===== src/rtl/booth_radix4_mult_8x8.sv =====
// Sequential signed 8x8 radix-4 Booth multiplier.
// Operands arrive serially on inbus; 17-bit product qualified by a done pulse.
module booth_radix4_mult_8x8 (
  input  logic        clk,
  input  logic        rst_b,
  input  logic        bgn,
  input  logic [7:0]  inbus,
  output logic        done,
  output logic [16:0] outbus
);

  typedef enum logic [2:0] {
    IDLE, LOAD_M, LOAD_Q, ADD, SHIFT, OUTPUT, DONE
  } state_e;

  state_e      state_q, state_d;
  logic [7:0]  m_q, m_d;
  logic [7:0]  q_q, q_d;
  logic [9:0]  a_q, a_d;
  logic        qm1_q, qm1_d;
  logic [1:0]  cnt_q, cnt_d;
  logic        done_q, done_d;
  logic [16:0] out_q, out_d;

  logic [9:0]  m_ext, m_dbl, opnd, opnd_x, sum;
  logic        sub;

  assign m_ext = {{2{m_q[7]}}, m_q};
  assign m_dbl = {m_q[7], m_q, 1'b0};

  // A is 10 bits so that -2M with M=-128 (+256) cannot overflow
  always_comb begin
    opnd = '0;
    sub  = 1'b0;
    unique case ({q_q[1:0], qm1_q})
      3'b001, 3'b010: opnd = m_ext;
      3'b011:         opnd = m_dbl;
      3'b100: begin
        opnd = m_dbl;
        sub  = 1'b1;
      end
      3'b101, 3'b110: begin
        opnd = m_ext;
        sub  = 1'b1;
      end
      default: opnd = '0;
    endcase
    opnd_x = sub ? ~opnd : opnd;
    sum    = a_q + opnd_x + {9'd0, sub};
  end

  always_comb begin
    state_d = state_q;
    m_d     = m_q;
    q_d     = q_q;
    a_d     = a_q;
    qm1_d   = qm1_q;
    cnt_d   = cnt_q;
    out_d   = out_q;
    done_d  = 1'b0;
    unique case (state_q)
      IDLE: begin
        if (bgn) state_d = LOAD_M;
      end
      LOAD_M: begin
        m_d     = inbus;
        a_d     = '0;
        qm1_d   = 1'b0;
        cnt_d   = '0;
        state_d = LOAD_Q;
      end
      LOAD_Q: begin
        q_d     = inbus;
        state_d = ADD;
      end
      ADD: begin
        a_d     = sum;
        state_d = SHIFT;
      end
      SHIFT: begin
        qm1_d   = q_q[1];
        q_d     = {a_q[1:0], q_q[7:2]};
        a_d     = {{2{a_q[9]}}, a_q[9:2]};
        cnt_d   = cnt_q + 2'd1;
        state_d = (cnt_q == 2'd3) ? OUTPUT : ADD;
      end
      OUTPUT: begin
        out_d   = {a_q[8:0], q_q};
        done_d  = 1'b1;
        state_d = DONE;
      end
      DONE: begin
        state_d = IDLE;
      end
      default: state_d = IDLE;
    endcase
  end

  always_ff @(posedge clk) begin
    if (rst_b) begin
      state_q <= IDLE;
      m_q     <= '0;
      q_q     <= '0;
      a_q     <= '0;
      qm1_q   <= 1'b0;
      cnt_q   <= '0;
      done_q  <= 1'b0;
      out_q   <= '0;
    end else begin
      state_q <= state_d;
      m_q     <= m_d;
      q_q     <= q_d;
      a_q     <= a_d;
      qm1_q   <= qm1_d;
      cnt_q   <= cnt_d;
      done_q  <= done_d;
      out_q   <= out_d;
    end
  end

  assign done   = done_q;
  assign outbus = out_q;

endmodule


===== config.mk =====
export PLATFORM = asap7
export DESIGN_NAME = booth_radix4_mult_8x8
export DESIGN_NICKNAME = d
export VERILOG_FILES = /design/src/rtl/booth_radix4_mult_8x8.sv
export SDC_FILE = /design/constraint.sdc
export NUM_CORES = 1
export LEC_CHECK = 0
export BUFFER_PORTS_ARGS = -buffer_cell BUFx2_ASAP7_75t_R
export CAP_MARGIN = 25
export CORE_MARGIN = 1.5
export CORE_UTILIZATION = 62
export CORNER = BC
export CTS_BUF_LIST = BUFx8_ASAP7_75t_R
export DETAILED_ROUTE_END_ITERATION = 16
export PLACE_DENSITY_LB_ADDON = 0.15
export SYNTH_ARGS = -nofsm -noshare
export SYNTH_HDL_FRONTEND = slang
export SYNTH_SLANG_ARGS = --single-unit

===== constraint.sdc =====
# times in ps, capacitances in fF
create_clock -name clk -period 395 [get_ports clk]
set_clock_uncertainty 10 [all_clocks]
set_input_delay 39.5 -clock clk [delete_from_list [all_inputs] [get_ports clk]]
set_output_delay 39.5 -clock clk [all_outputs]
set_load 2 [all_outputs]

==> results of run 1 <==
[metrics by stage]
| stage | hold slack [ps] | std cells | setup slack (ps) | utilization [%] | power, uW |
|---|---|---|---|---|---|
| after floorplan | 28.9 | 352 | 84.2 | - | 325 |
| final | 12.9 | 429 | 60.9 | 68.6 | 472 |
| after detailed placement | 32.3 | 421 | 58.1 | 66.6 | 334 |
| after CTS | 13.1 | 429 | 61.7 | 68.6 | 472 |
| after global placement | 32.7 | 421 | 61.6 | 66.6 | 334 |
| after global routing | 12.5 | 429 | 49.5 | 68.6 | 483 |
[where the power goes]
group / internal [uW] / switching [uW]
registers: 206 / 16.8
logic: 53.3 / 52.1
clock network: 72.8 / 71.0
total: 332 / 140
[logic make-up after synthesis]
kind of cell    count (synthesis)  synth area share, %
buf+inv                        67                 8.41
compound gates                 91                 26.3
flops                          50                 32.4
xor+xnor                       23                 8.32
simple gates                  116                 23.0
fa+ha+maj                       5                 1.62
[critical path: stages (launching register included)]
cell and delay, ps:
DFFHQNx1 65, XOR2x2 40, NAND2x1 18, AND3x1 19
INVx1 10, FAx1 26, MAJx2 28, AO221x1 21
AND3x1 25, XOR2x2 28, AO221x1 17, OA211x2 19
[state kept, by name, summed over array words and instances, names as in the netlist]
name / cells
outbus: 17
a_q: 10
m_q: 8
q_q: 8
state_q: 3
cnt_q: 2
done: 1
qm1_q: 1
[worst paths after layout]
kind / endpoint / slack (ps)
worst max-delay path: a_q[6] / 61
worst min-delay path: m_q[3] / 13
worst max register to register: a_q[6] / 61
worst min register to register: a_q[1] / 34
[area by class of cell]
type | instances | area, sq um
multi-input combinational | 235 | 26.7
fill | 398 | 22.3
sequential | 50 | 14.6
timing repair buffer | 31 | 2.30
inverter | 43 | 1.88
tap | 62 | 1.81
clock buffer | 6 | 1.05
clock inverter | 2 | 0.394
[per-layer routing]
layer	routed length, um	vias to the layer above	part of all wire, %	track usage [%]
M1	-	1246	-	-
M2	312	1693	38	16.3
M3	423	151	52	15.5
M4	56	29	6.9	2.11
M5	20	0	2.5	1.75
M6	0	0	0	0
M7	0	-	0	0
[layout by cell type, fill, tap and decap left out]
cell type,synthesis,layout
AND4x1,6,6
INVx3,0,1
AND3x1,17,17
XOR2x2,12,12
AOI211x1,11,11
OAI22x1,4,4
FAx1,1,1
BUFx2,21,28
OA221x2,1,1
AO21x1,5,5
BUFx8,0,6
INVx1,43,43
DFFHQNx1,50,50
CKINVDCx5p33,0,1
OA211x2,36,36
BUFx3,1,3
AO22x1,1,1
NAND2x1,44,44
XNOR2x2,7,7
AND2x2,14,14
XNOR2x1,4,4
AO31x2,3,3
AO32x1,4,4
AO221x1,6,6
AND5x1,1,1
OR2x2,3,3
MAJx2,4,4
AOI21x1,4,4
OR4x1,6,6
OA222x2,1,1
OAI21x1,2,2
AO221x2,1,1
NOR2x1,10,10
OR3x1,15,15
OA21x2,11,11
OA22x2,1,1
==> flow_metrics.env, run 1 <==
export IMPL_syn_num_nets=364
export IMPL_synth_ff_latch_count=50
export IMPL_fin_crit_ps=334
export IMPL_postRouteAntennaNets=0
export IMPL_cp_data_arrival_time_ps=355
export IMPL_maxSlewHeadroom_pct=43.6
export IMPL_fin_tns_setup_ps=0
export IMPL_final_cell_area_sq_um=48.7
export IMPL_grt_overflow=0
export IMPL_cts_hold_buf=0
export IMPL_drc=0
export IMPL_vias=3119
export IMPL_die_x_um=11.5
export IMPL_hold_start="inbus[3]"
export IMPL_period_share_pct=84.6
export IMPL_drive_gt1_share_pct=36.2
export IMPL_peakVddDrop_mv=2.90
export IMPL_cts_tree="done"
export IMPL_clk_latency_ps=38
export IMPL_cts_resized_gates=0
export IMPL_critPathMaxFanout=10
export IMPL_rsz0062_at_grt="no"
export IMPL_syn_inst=352
export IMPL_leakagePower_uw=0.0316
export IMPL_cts_sinks=50
export IMPL_cap_violations=0
export IMPL_synth_area_sq_um=45.1
export IMPL_synth_cell_types=34
export IMPL_cts_root_buffer_cell="BUFx8"
export IMPL_start_util_pct=63.5
export IMPL_gp_congestion=0.594
export IMPL_reg2reg_depth=11
export IMPL_num_rows=31
export IMPL_route_final_wire_length_um=813
export IMPL_ys_seq_area_share_pct=32.4
export IMPL_startpoint="q_q[0]"
export IMPL_numCtsBuffers=5
export IMPL_timing_final_hold_violations=0
export IMPL_max_freq_ghz=2.99
export IMPL_grt_use_total_pct=7.39
export IMPL_status="completed"
export IMPL_setup_violations=0
export IMPL_clockBufferDepth=2
export IMPL_worst_pin_slew_ps=180
export IMPL_synthTopCellsByArea="DFFHQNx1 32%, OA211x2 9.3%, NAND2x1 8.5%"
export IMPL_yosys_most_used_dff="DFFHQNx1"
export IMPL_grt_pass1_vias=2800
export IMPL_yosys_top_cells_count="50 x DFFHQNx1, 44 x NAND2x1, 43 x INVx1"
export IMPL_cts_clk_slew_worst_paths_ps=15
export IMPL_cp_data_required_time_ps=416
export IMPL_h_tree_depth=2
export IMPL_synth_avg_cell_area_sq_um=0.128
export IMPL_fin_nets=378
export IMPL_hold_depth=2
export IMPL_vias_per_cell=7.27
export IMPL_wl_per_cell_um=1.90
export IMPL_hp_class="input pin to flip-flop"
export IMPL_io_buffers=28
export IMPL_slew_violations=0
export IMPL_synth_top_area_cell="DFFHQNx1"
export IMPL_worstSetupPathType="flip-flop to flip-flop"
export IMPL_drtIter0Drc=80
export IMPL_synth_top_area_share_pct=32.4
export IMPL_r2r_start="q_q[0]"
export IMPL_worstSetupEndpointType="flip-flop"
export IMPL_grt_max_degree=37
export IMPL_die_y_um=11.5
export IMPL_ys_warn_count=1
export IMPL_async_flop_share_pct=0
export IMPL_antenna_cells=0
export IMPL_die_area_sq_um=133
export IMPL_hpwl_um=609
export IMPL_synth_most_common_cell="DFFHQNx1"
export IMPL_drtPass1Iterations=4
export IMPL_ios=29
export IMPL_grt_pass1_wl_um=1330
export IMPL_postCtsSetupBuffers=0
export IMPL_area_delta_synth_final_pct=8.09
export IMPL_placed_area_sq_um=47.3
export IMPL_p_per_area_mw_per_mm2=9700
export IMPL_start_kind="flip-flop"
export IMPL_coreArea_sq_um=71.0
(Power assumes the default switching activity.)
==> run 2: changes to the inputs <==
--- a/config.mk
+++ b/config.mk
@@ -5,10 +5,11 @@
 export SDC_FILE = /design/constraint.sdc
 export NUM_CORES = 1
 export LEC_CHECK = 0
+export ABC_AREA = 1
 export BUFFER_PORTS_ARGS = -buffer_cell BUFx2_ASAP7_75t_R
 export CAP_MARGIN = 25
 export CORE_MARGIN = 1.5
-export CORE_UTILIZATION = 62
+export CORE_UTILIZATION = 56
 export CORNER = BC
 export CTS_BUF_LIST = BUFx8_ASAP7_75t_R
 export DETAILED_ROUTE_END_ITERATION = 16
==> constraint.sdc (replaced) <==
# times in ps, capacitances in fF
create_clock -name clk -period 280 [get_ports clk]
set_clock_uncertainty 10 [all_clocks]
set_input_delay 28 -clock clk [delete_from_list [all_inputs] [get_ports clk]]
set_output_delay 28 -clock clk [all_outputs]
set_load 2 [all_outputs]
==> flow_metrics.env, run 2 <==
export IMPL_start_kind="flip-flop"
export IMPL_synth_area_sq_um=48.9
export IMPL_cp_data_arrival_time_ps=289
export IMPL_start_util_pct=57.3
export IMPL_fin_crit_ps=270
export IMPL_num_rows=34
export IMPL_gr_max_usage_layer="M2"
export IMPL_die_x_um=12.3
export IMPL_grtUsagem2_pct=16.5
export IMPL_grt_pass1_vias=3284
export IMPL_yosys_area_share_simple_pct=21.7
export IMPL_grt_max_degree=42
export IMPL_grt_pass1_wl_um=1510
export IMPL_grt_overflow=0
export IMPL_async_flop_share_pct=0
export IMPL_drtIter0Drc=97
export IMPL_yosys_top_cells_count="70 x INVx1, 50 x DFFHQNx1, 42 x NAND2x1"
export IMPL_clk_latency_ps=39
export IMPL_final_cell_mix="70 x INVx1, 48 x DFFHQNx1, 42 x NAND2x1, 37 x BUFx2, 32 x OAI21x1"
export IMPL_synth_cell_types=33
export IMPL_maxSlewHeadroom_pct=74.3
export IMPL_worst_pin_slew_ps=82.3
export IMPL_vias_per_cell=6.67
export IMPL_timing_final_hold_violations=0
export IMPL_syn_inst=408
export IMPL_worstSetupEndpointType="flip-flop"
export IMPL_synth_comb_area_leader="compound AO/OA/AOI/OAI gates"
export IMPL_fin_tns_setup_ps=0
export IMPL_synthTopCellsByArea="DFFHQNx1 30%, OAI21x1 7.6%, NAND2x1 7.5%"
export IMPL_die_area_sq_um=152
export IMPL_synth_adder_area_share_pct=0.418
export IMPL_status="completed"
export IMPL_synth_compound_area_share_pct=36.1
export IMPL_die_y_um=12.3
export IMPL_io_buffers=28
export IMPL_peakVddDrop_mv=5.78
export IMPL_drc=0
export IMPL_syn_num_nets=420
export IMPL_synth_avg_cell_area_sq_um=0.120
export IMPL_cts_clk_slew_worst_paths_ps=16
export IMPL_wl_m2_um=346
export IMPL_worstSetupPathType="flip-flop to flip-flop"
export IMPL_total_power_uw=1030
export IMPL_cts_sinks=50
export IMPL_ys_seq_area_share_pct=29.8
export IMPL_ys_warn_count=1
export IMPL_gp_congestion=0.575
export IMPL_final_common_cell="INVx1"
export IMPL_ios=29
export IMPL_max_freq_ghz=3.70
export IMPL_vias=3490
export IMPL_hpwl_um=729
export IMPL_wl_m3_um=480
export IMPL_coreArea_sq_um=85.3
export IMPL_synth_xor_area_share_pct=1.64
export IMPL_synth_top_area_cell="DFFHQNx1"
export IMPL_numCtsBuffers=5
export IMPL_m4_usage_pct=1.79
export IMPL_postRouteAntennaNets=0
export IMPL_wl_per_cell_um=1.71
export IMPL_rsz0062_at_grt="no"
export IMPL_hp_class="input pin to flip-flop"
export IMPL_cap_violations=0
export IMPL_m3_usage_pct=16.3
export IMPL_antenna_cells=0
export IMPL_critPathMaxFanout=8
export IMPL_h_tree_depth=2
export IMPL_cp_data_required_time_ps=299
export IMPL_drtPass1Iterations=4
export IMPL_yosys_most_used_dff="DFFHQNx1"
export IMPL_clockBufferDepth=2
export IMPL_synth_ff_latch_count=50
export IMPL_area_delta_synth_final_pct=12.4
export IMPL_grt_use_total_pct=7.51
export IMPL_cts_root_buffer_cell="BUFx8"
export IMPL_leakagePower_uw=0.0358
export IMPL_cts_tree="done"
export IMPL_fin_nets=466
export IMPL_drive_gt1_share_pct=34.7
export IMPL_synth_top_area_share_pct=29.8
export IMPL_largest_reg_flops=17
export IMPL_final_util_pct=64.4
export IMPL_synth_most_common_cell="INVx1"
export IMPL_slew_violations=0
export IMPL_p_per_area_mw_per_mm2=18800
export IMPL_setup_violations=0
export IMPL_period_share_pct=96.5
export IMPL_route_final_wire_length_um=895
export IMPL_route_m4_wl_um=54
## run 2: report_power, final
group	switching (uW)	internal [uW]
Combinational	278	194
Sequential	38.5	337
Clock	98.0	87.8
Total	414	619
## run 2: worst paths after layout
kind,startpoint,end,slack [ps],depth (start not counted)
setup / recovery,qm1_q,a_q[9],10,13
hold / removal,rst_b,a_q[9],7,3
setup reg to reg,qm1_q,a_q[9],10,13
hold reg to reg,q_q[2],outbus[2],41,2
## run 2: cells by family after synthesis
group	count (synthesis)
xor gates and xnor gates	5
and+or+nand+nor	99
AOI/OAI and AO/OA	160
DFF	50
adders and majority gates	1
buffers and inverters	93
## run 2: critical path, cell delays in order, from the launching register on
cell and delay [ps]:
DFFHQNx2 53, XOR2x2 38, BUFx3 17, AND2x4 16, INVx2 7, AOI21x1 10, OAI21x1 16, NAND2x2 18
NOR2x2 11, AOI21x1 17, OAI21x1 14, AOI21x1 12, NAND2x1 9, AOI21x1 9
## run 2: layout make-up
| cell class | instances | area, sq um |
|---|---|---|
| clock buffers | 5 | 0.875 |
| clock inverters | 3 | 0.248 |
| fillers | 504 | 30.3 |
| inverters | 76 | 3.43 |
| multi-input cells | 265 | 29.4 |
| flip-flops and latches | 50 | 14.6 |
| well taps | 68 | 1.98 |
| repair buffers | 56 | 4.42 |
## run 2: per-stage QoR
step / cell area, sq um / setup slack (ps) / cells / hold slack (ps)
after global placement: 52.8 / 7.63 / 504 / 36.5
after detailed placement: 52.8 / 1.47 / 504 / 36.6
after CTS: 54.6 / 4.02 / 521 / 6.64
after global routing: 54.9 / 0.485 / 523 / 5.81
final: 54.9 / 9.84 / 523 / 7.02
after floorplan: 48.9 / 11.6 / 408 / 23.6
## run 2: repair_timing
action / in CTS / in global routing
setup buffers: 0 / 2
setup endpoints to repair: 0 / 5
hold endpoints to repair: 11 / 0
hold buffers: 9 / 0
resized for setup: 0 / 3
## run 2: routing by layer
metal  share of wire (%)  vias to the layer above
M2                    39                     1894
M1                     -                     1443
M4                   6.0                       21
M6                     0                        0
M3                    54                      132
M5                   1.6                        0
M7                     0                        -
==> run 3: changes to the inputs <==
--- a/config.mk
+++ b/config.mk
@@ -8,8 +8,9 @@
 export ABC_AREA = 1
 export BUFFER_PORTS_ARGS = -buffer_cell BUFx2_ASAP7_75t_R
 export CAP_MARGIN = 25
+export CORE_ASPECT_RATIO = 1.5
 export CORE_MARGIN = 1.5
-export CORE_UTILIZATION = 56
+export CORE_UTILIZATION = 62
 export CORNER = BC
 export CTS_BUF_LIST = BUFx8_ASAP7_75t_R
 export DETAILED_ROUTE_END_ITERATION = 16
==> constraint.sdc (replaced) <==
# times in ps, capacitances in fF
create_clock -name clk -period 300 [get_ports clk]
set_clock_uncertainty 10 [all_clocks]
set_input_delay 30 -clock clk [delete_from_list [all_inputs] [get_ports clk]]
set_output_delay 30 -clock clk [all_outputs]
set_load 2 [all_outputs]
==> flow_metrics.env, run 3 (same netlist as run 2, synthesis figures left out) <==
export IMPL_cp_data_required_time_ps=320
export IMPL_grt_use_total_pct=8.13
export IMPL_fin_crit_ps=282
export IMPL_status="completed"
export IMPL_cp_data_arrival_time_ps=302
export IMPL_hp_class="input pin to flip-flop"
export IMPL_drive_gt1_share_pct=32.5
export IMPL_io_buffers=28
export IMPL_cts_sinks=50
export IMPL_clk_latency_ps=38
export IMPL_gp_congestion=0.577
export IMPL_coreArea_sq_um=76.2
export IMPL_slowest_stage="DFFHQNx2"
export IMPL_die_x_um=10.2
export IMPL_route_final_wire_length_um=895
export IMPL_fin_nets=455
export IMPL_drtIter0Drc=70
export IMPL_area_delta_synth_final_pct=10.6
export IMPL_num_rows=39
export IMPL_cts_tree="done"
export IMPL_rrSetupSlack_ps=18
export IMPL_highest_layer="M5"
export IMPL_fill_cells=421
export IMPL_dp_slack_ps=7.27
export IMPL_cts_root_buffer_cell="BUFx8"
export IMPL_reg2reg_depth=12
export IMPL_ios=29
export IMPL_leakagePower_uw=0.0346
export IMPL_vias_per_cell=6.53
export IMPL_maxSlewHeadroom_pct=75.5
export IMPL_worst_pin_slew_ps=78.5
export IMPL_worstSetupPathType="flip-flop to flip-flop"
export IMPL_period_share_pct=94.1
export IMPL_multi_input_area_sq_um=29.2
export IMPL_postCtsSetupBuffers=0
export IMPL_die_y_um=13.9
export IMPL_seq_area_sq_um=14.6
export IMPL_final_common_cell="INVx1"
export IMPL_setup_violations=0
export IMPL_start_util_pct=64.1
export IMPL_startpoint="qm1_q"
export IMPL_fin_tns_setup_ps=0
export IMPL_crit_top_cell="OAI21x1"
export IMPL_max_freq_ghz=3.54
export IMPL_placed_area_sq_um=52.3
export IMPL_cp_depth=12
export IMPL_cp_top_family="simple AND/OR/NAND/NOR gates"
export IMPL_crit_path_cell_trace="XOR2x2 > AND2x2 > NOR2x1 > NOR2x1 > FAx1 > INVx1 > OAI21x1 > OAI21x1 > AOI21x1 > AND2x2 > OAI21x1 > AOI21x1"
export IMPL_wl_m3_um=509
export IMPL_die_area_sq_um=142
export IMPL_final_util_pct=70.9
export IMPL_p_per_area_mw_per_mm2=17400
export IMPL_crit_path_max_incr_delay_ps=56
export IMPL_slew_violations=0
export IMPL_worst_path_buf_inv=1
export IMPL_clockBufferDepth=2
export IMPL_largest_reg_flops=17
export IMPL_vias=3403
export IMPL_drc=0
export IMPL_final_cell_area_sq_um=54.0
export IMPL_final_cell_mix="70 x INVx1, 49 x DFFHQNx1, 42 x NAND2x1, 37 x BUFx2, 32 x OAI21x1"
export IMPL_grt_pass1_vias=3367
export IMPL_grt_pass1_wl_um=1510
export IMPL_postRouteAntennaNets=0
export IMPL_hpwl_um=733
export IMPL_r2r_end="a_q[6]"
export IMPL_wl_m2_um=288
export IMPL_cap_violations=0
export IMPL_h_tree_depth=2
export IMPL_cts_clk_slew_worst_paths_ps=13
export IMPL_r2r_start="qm1_q"
export IMPL_timing_final_hold_violations=0
export IMPL_wl_per_cell_um=1.72
export IMPL_worstSetupEndpointType="flip-flop"
export IMPL_start_kind="flip-flop"
export IMPL_hold_start="inbus[2]"
export IMPL_grt_max_degree=37
export IMPL_grt_overflow=0
export IMPL_route_m4_wl_um=40
export IMPL_hold_slack_ps=10.5
export IMPL_rsz0062_at_grt="no"
export IMPL_fin_ws_ps=17.8
export IMPL_peakVddDrop_mv=5.33
export IMPL_critPathMaxFanout=9
export IMPL_antenna_cells=0
export IMPL_crit_end="a_q[6]"
export IMPL_drtPass1Iterations=4
export IMPL_numCtsBuffers=5
run 3: repair_timing:
item                       4_1_cts  5_1_grt
hold buffers                     9        0
setup endpoints to repair        0        1
hold endpoints to repair         9        0
gates resized for setup          0        1
run 3: through the flow:
stage	total power, uW	std cells
2_1_floorplan	742	408
3_3_place_gp	778	505
3_5_place_dp	781	505
4_1_cts	945	521
5_1_grt	972	521
6_report	942	521
run 3: final cells by class:
class,instances,area share [%]
well taps,78,4.21
repair buffers,45,6.39
clock inverters,2,0.324
flip-flops and latches,50,27.0
inverters,76,6.34
multi-input cells,265,54.1
clock buffers,5,1.62
run 3: power breakdown:
group | switching (uW) | internal, uW
Sequential | 35.7 | 315
Clock | 86.5 | 80.3
Combinational | 257 | 168
Total | 379 | 563
run 3: worst min-delay path by stage:
stage / end / slack (ps) / depth (start not counted)
after global placement: m_q[0] / 38 / 2
after detailed placement: m_q[1] / 38 / 2
final: m_q[2] / 10 / 3
after global routing: m_q[4] / 10 / 3
after floorplan: m_q[0] / 26 / 1
after CTS: m_q[0] / 10 / 3
run 3: routing by layer:
| metal | vias to the layer above | GRT usage [%] |
|---|---|---|
| M1 | 1421 | - |
| M2 | 1838 | 14.4 |
| M3 | 107 | 18.8 |
| M4 | 37 | 1.82 |
| M5 | 0 | 3.88 |
| M6 | 0 | 0 |
| M7 | - | 0 |
run 3: worst reg2reg max path, stage by stage, from the launching register on:
cell and delay (ps):
DFFHQNx2 56, XOR2x2 40, AND2x2 26, NOR2x1 16
NOR2x1 14, FAx1 21, INVx1 13, OAI21x1 10
OAI21x1 18, AOI21x1 16, AND2x2 17, OAI21x1 8
AOI21x1 11
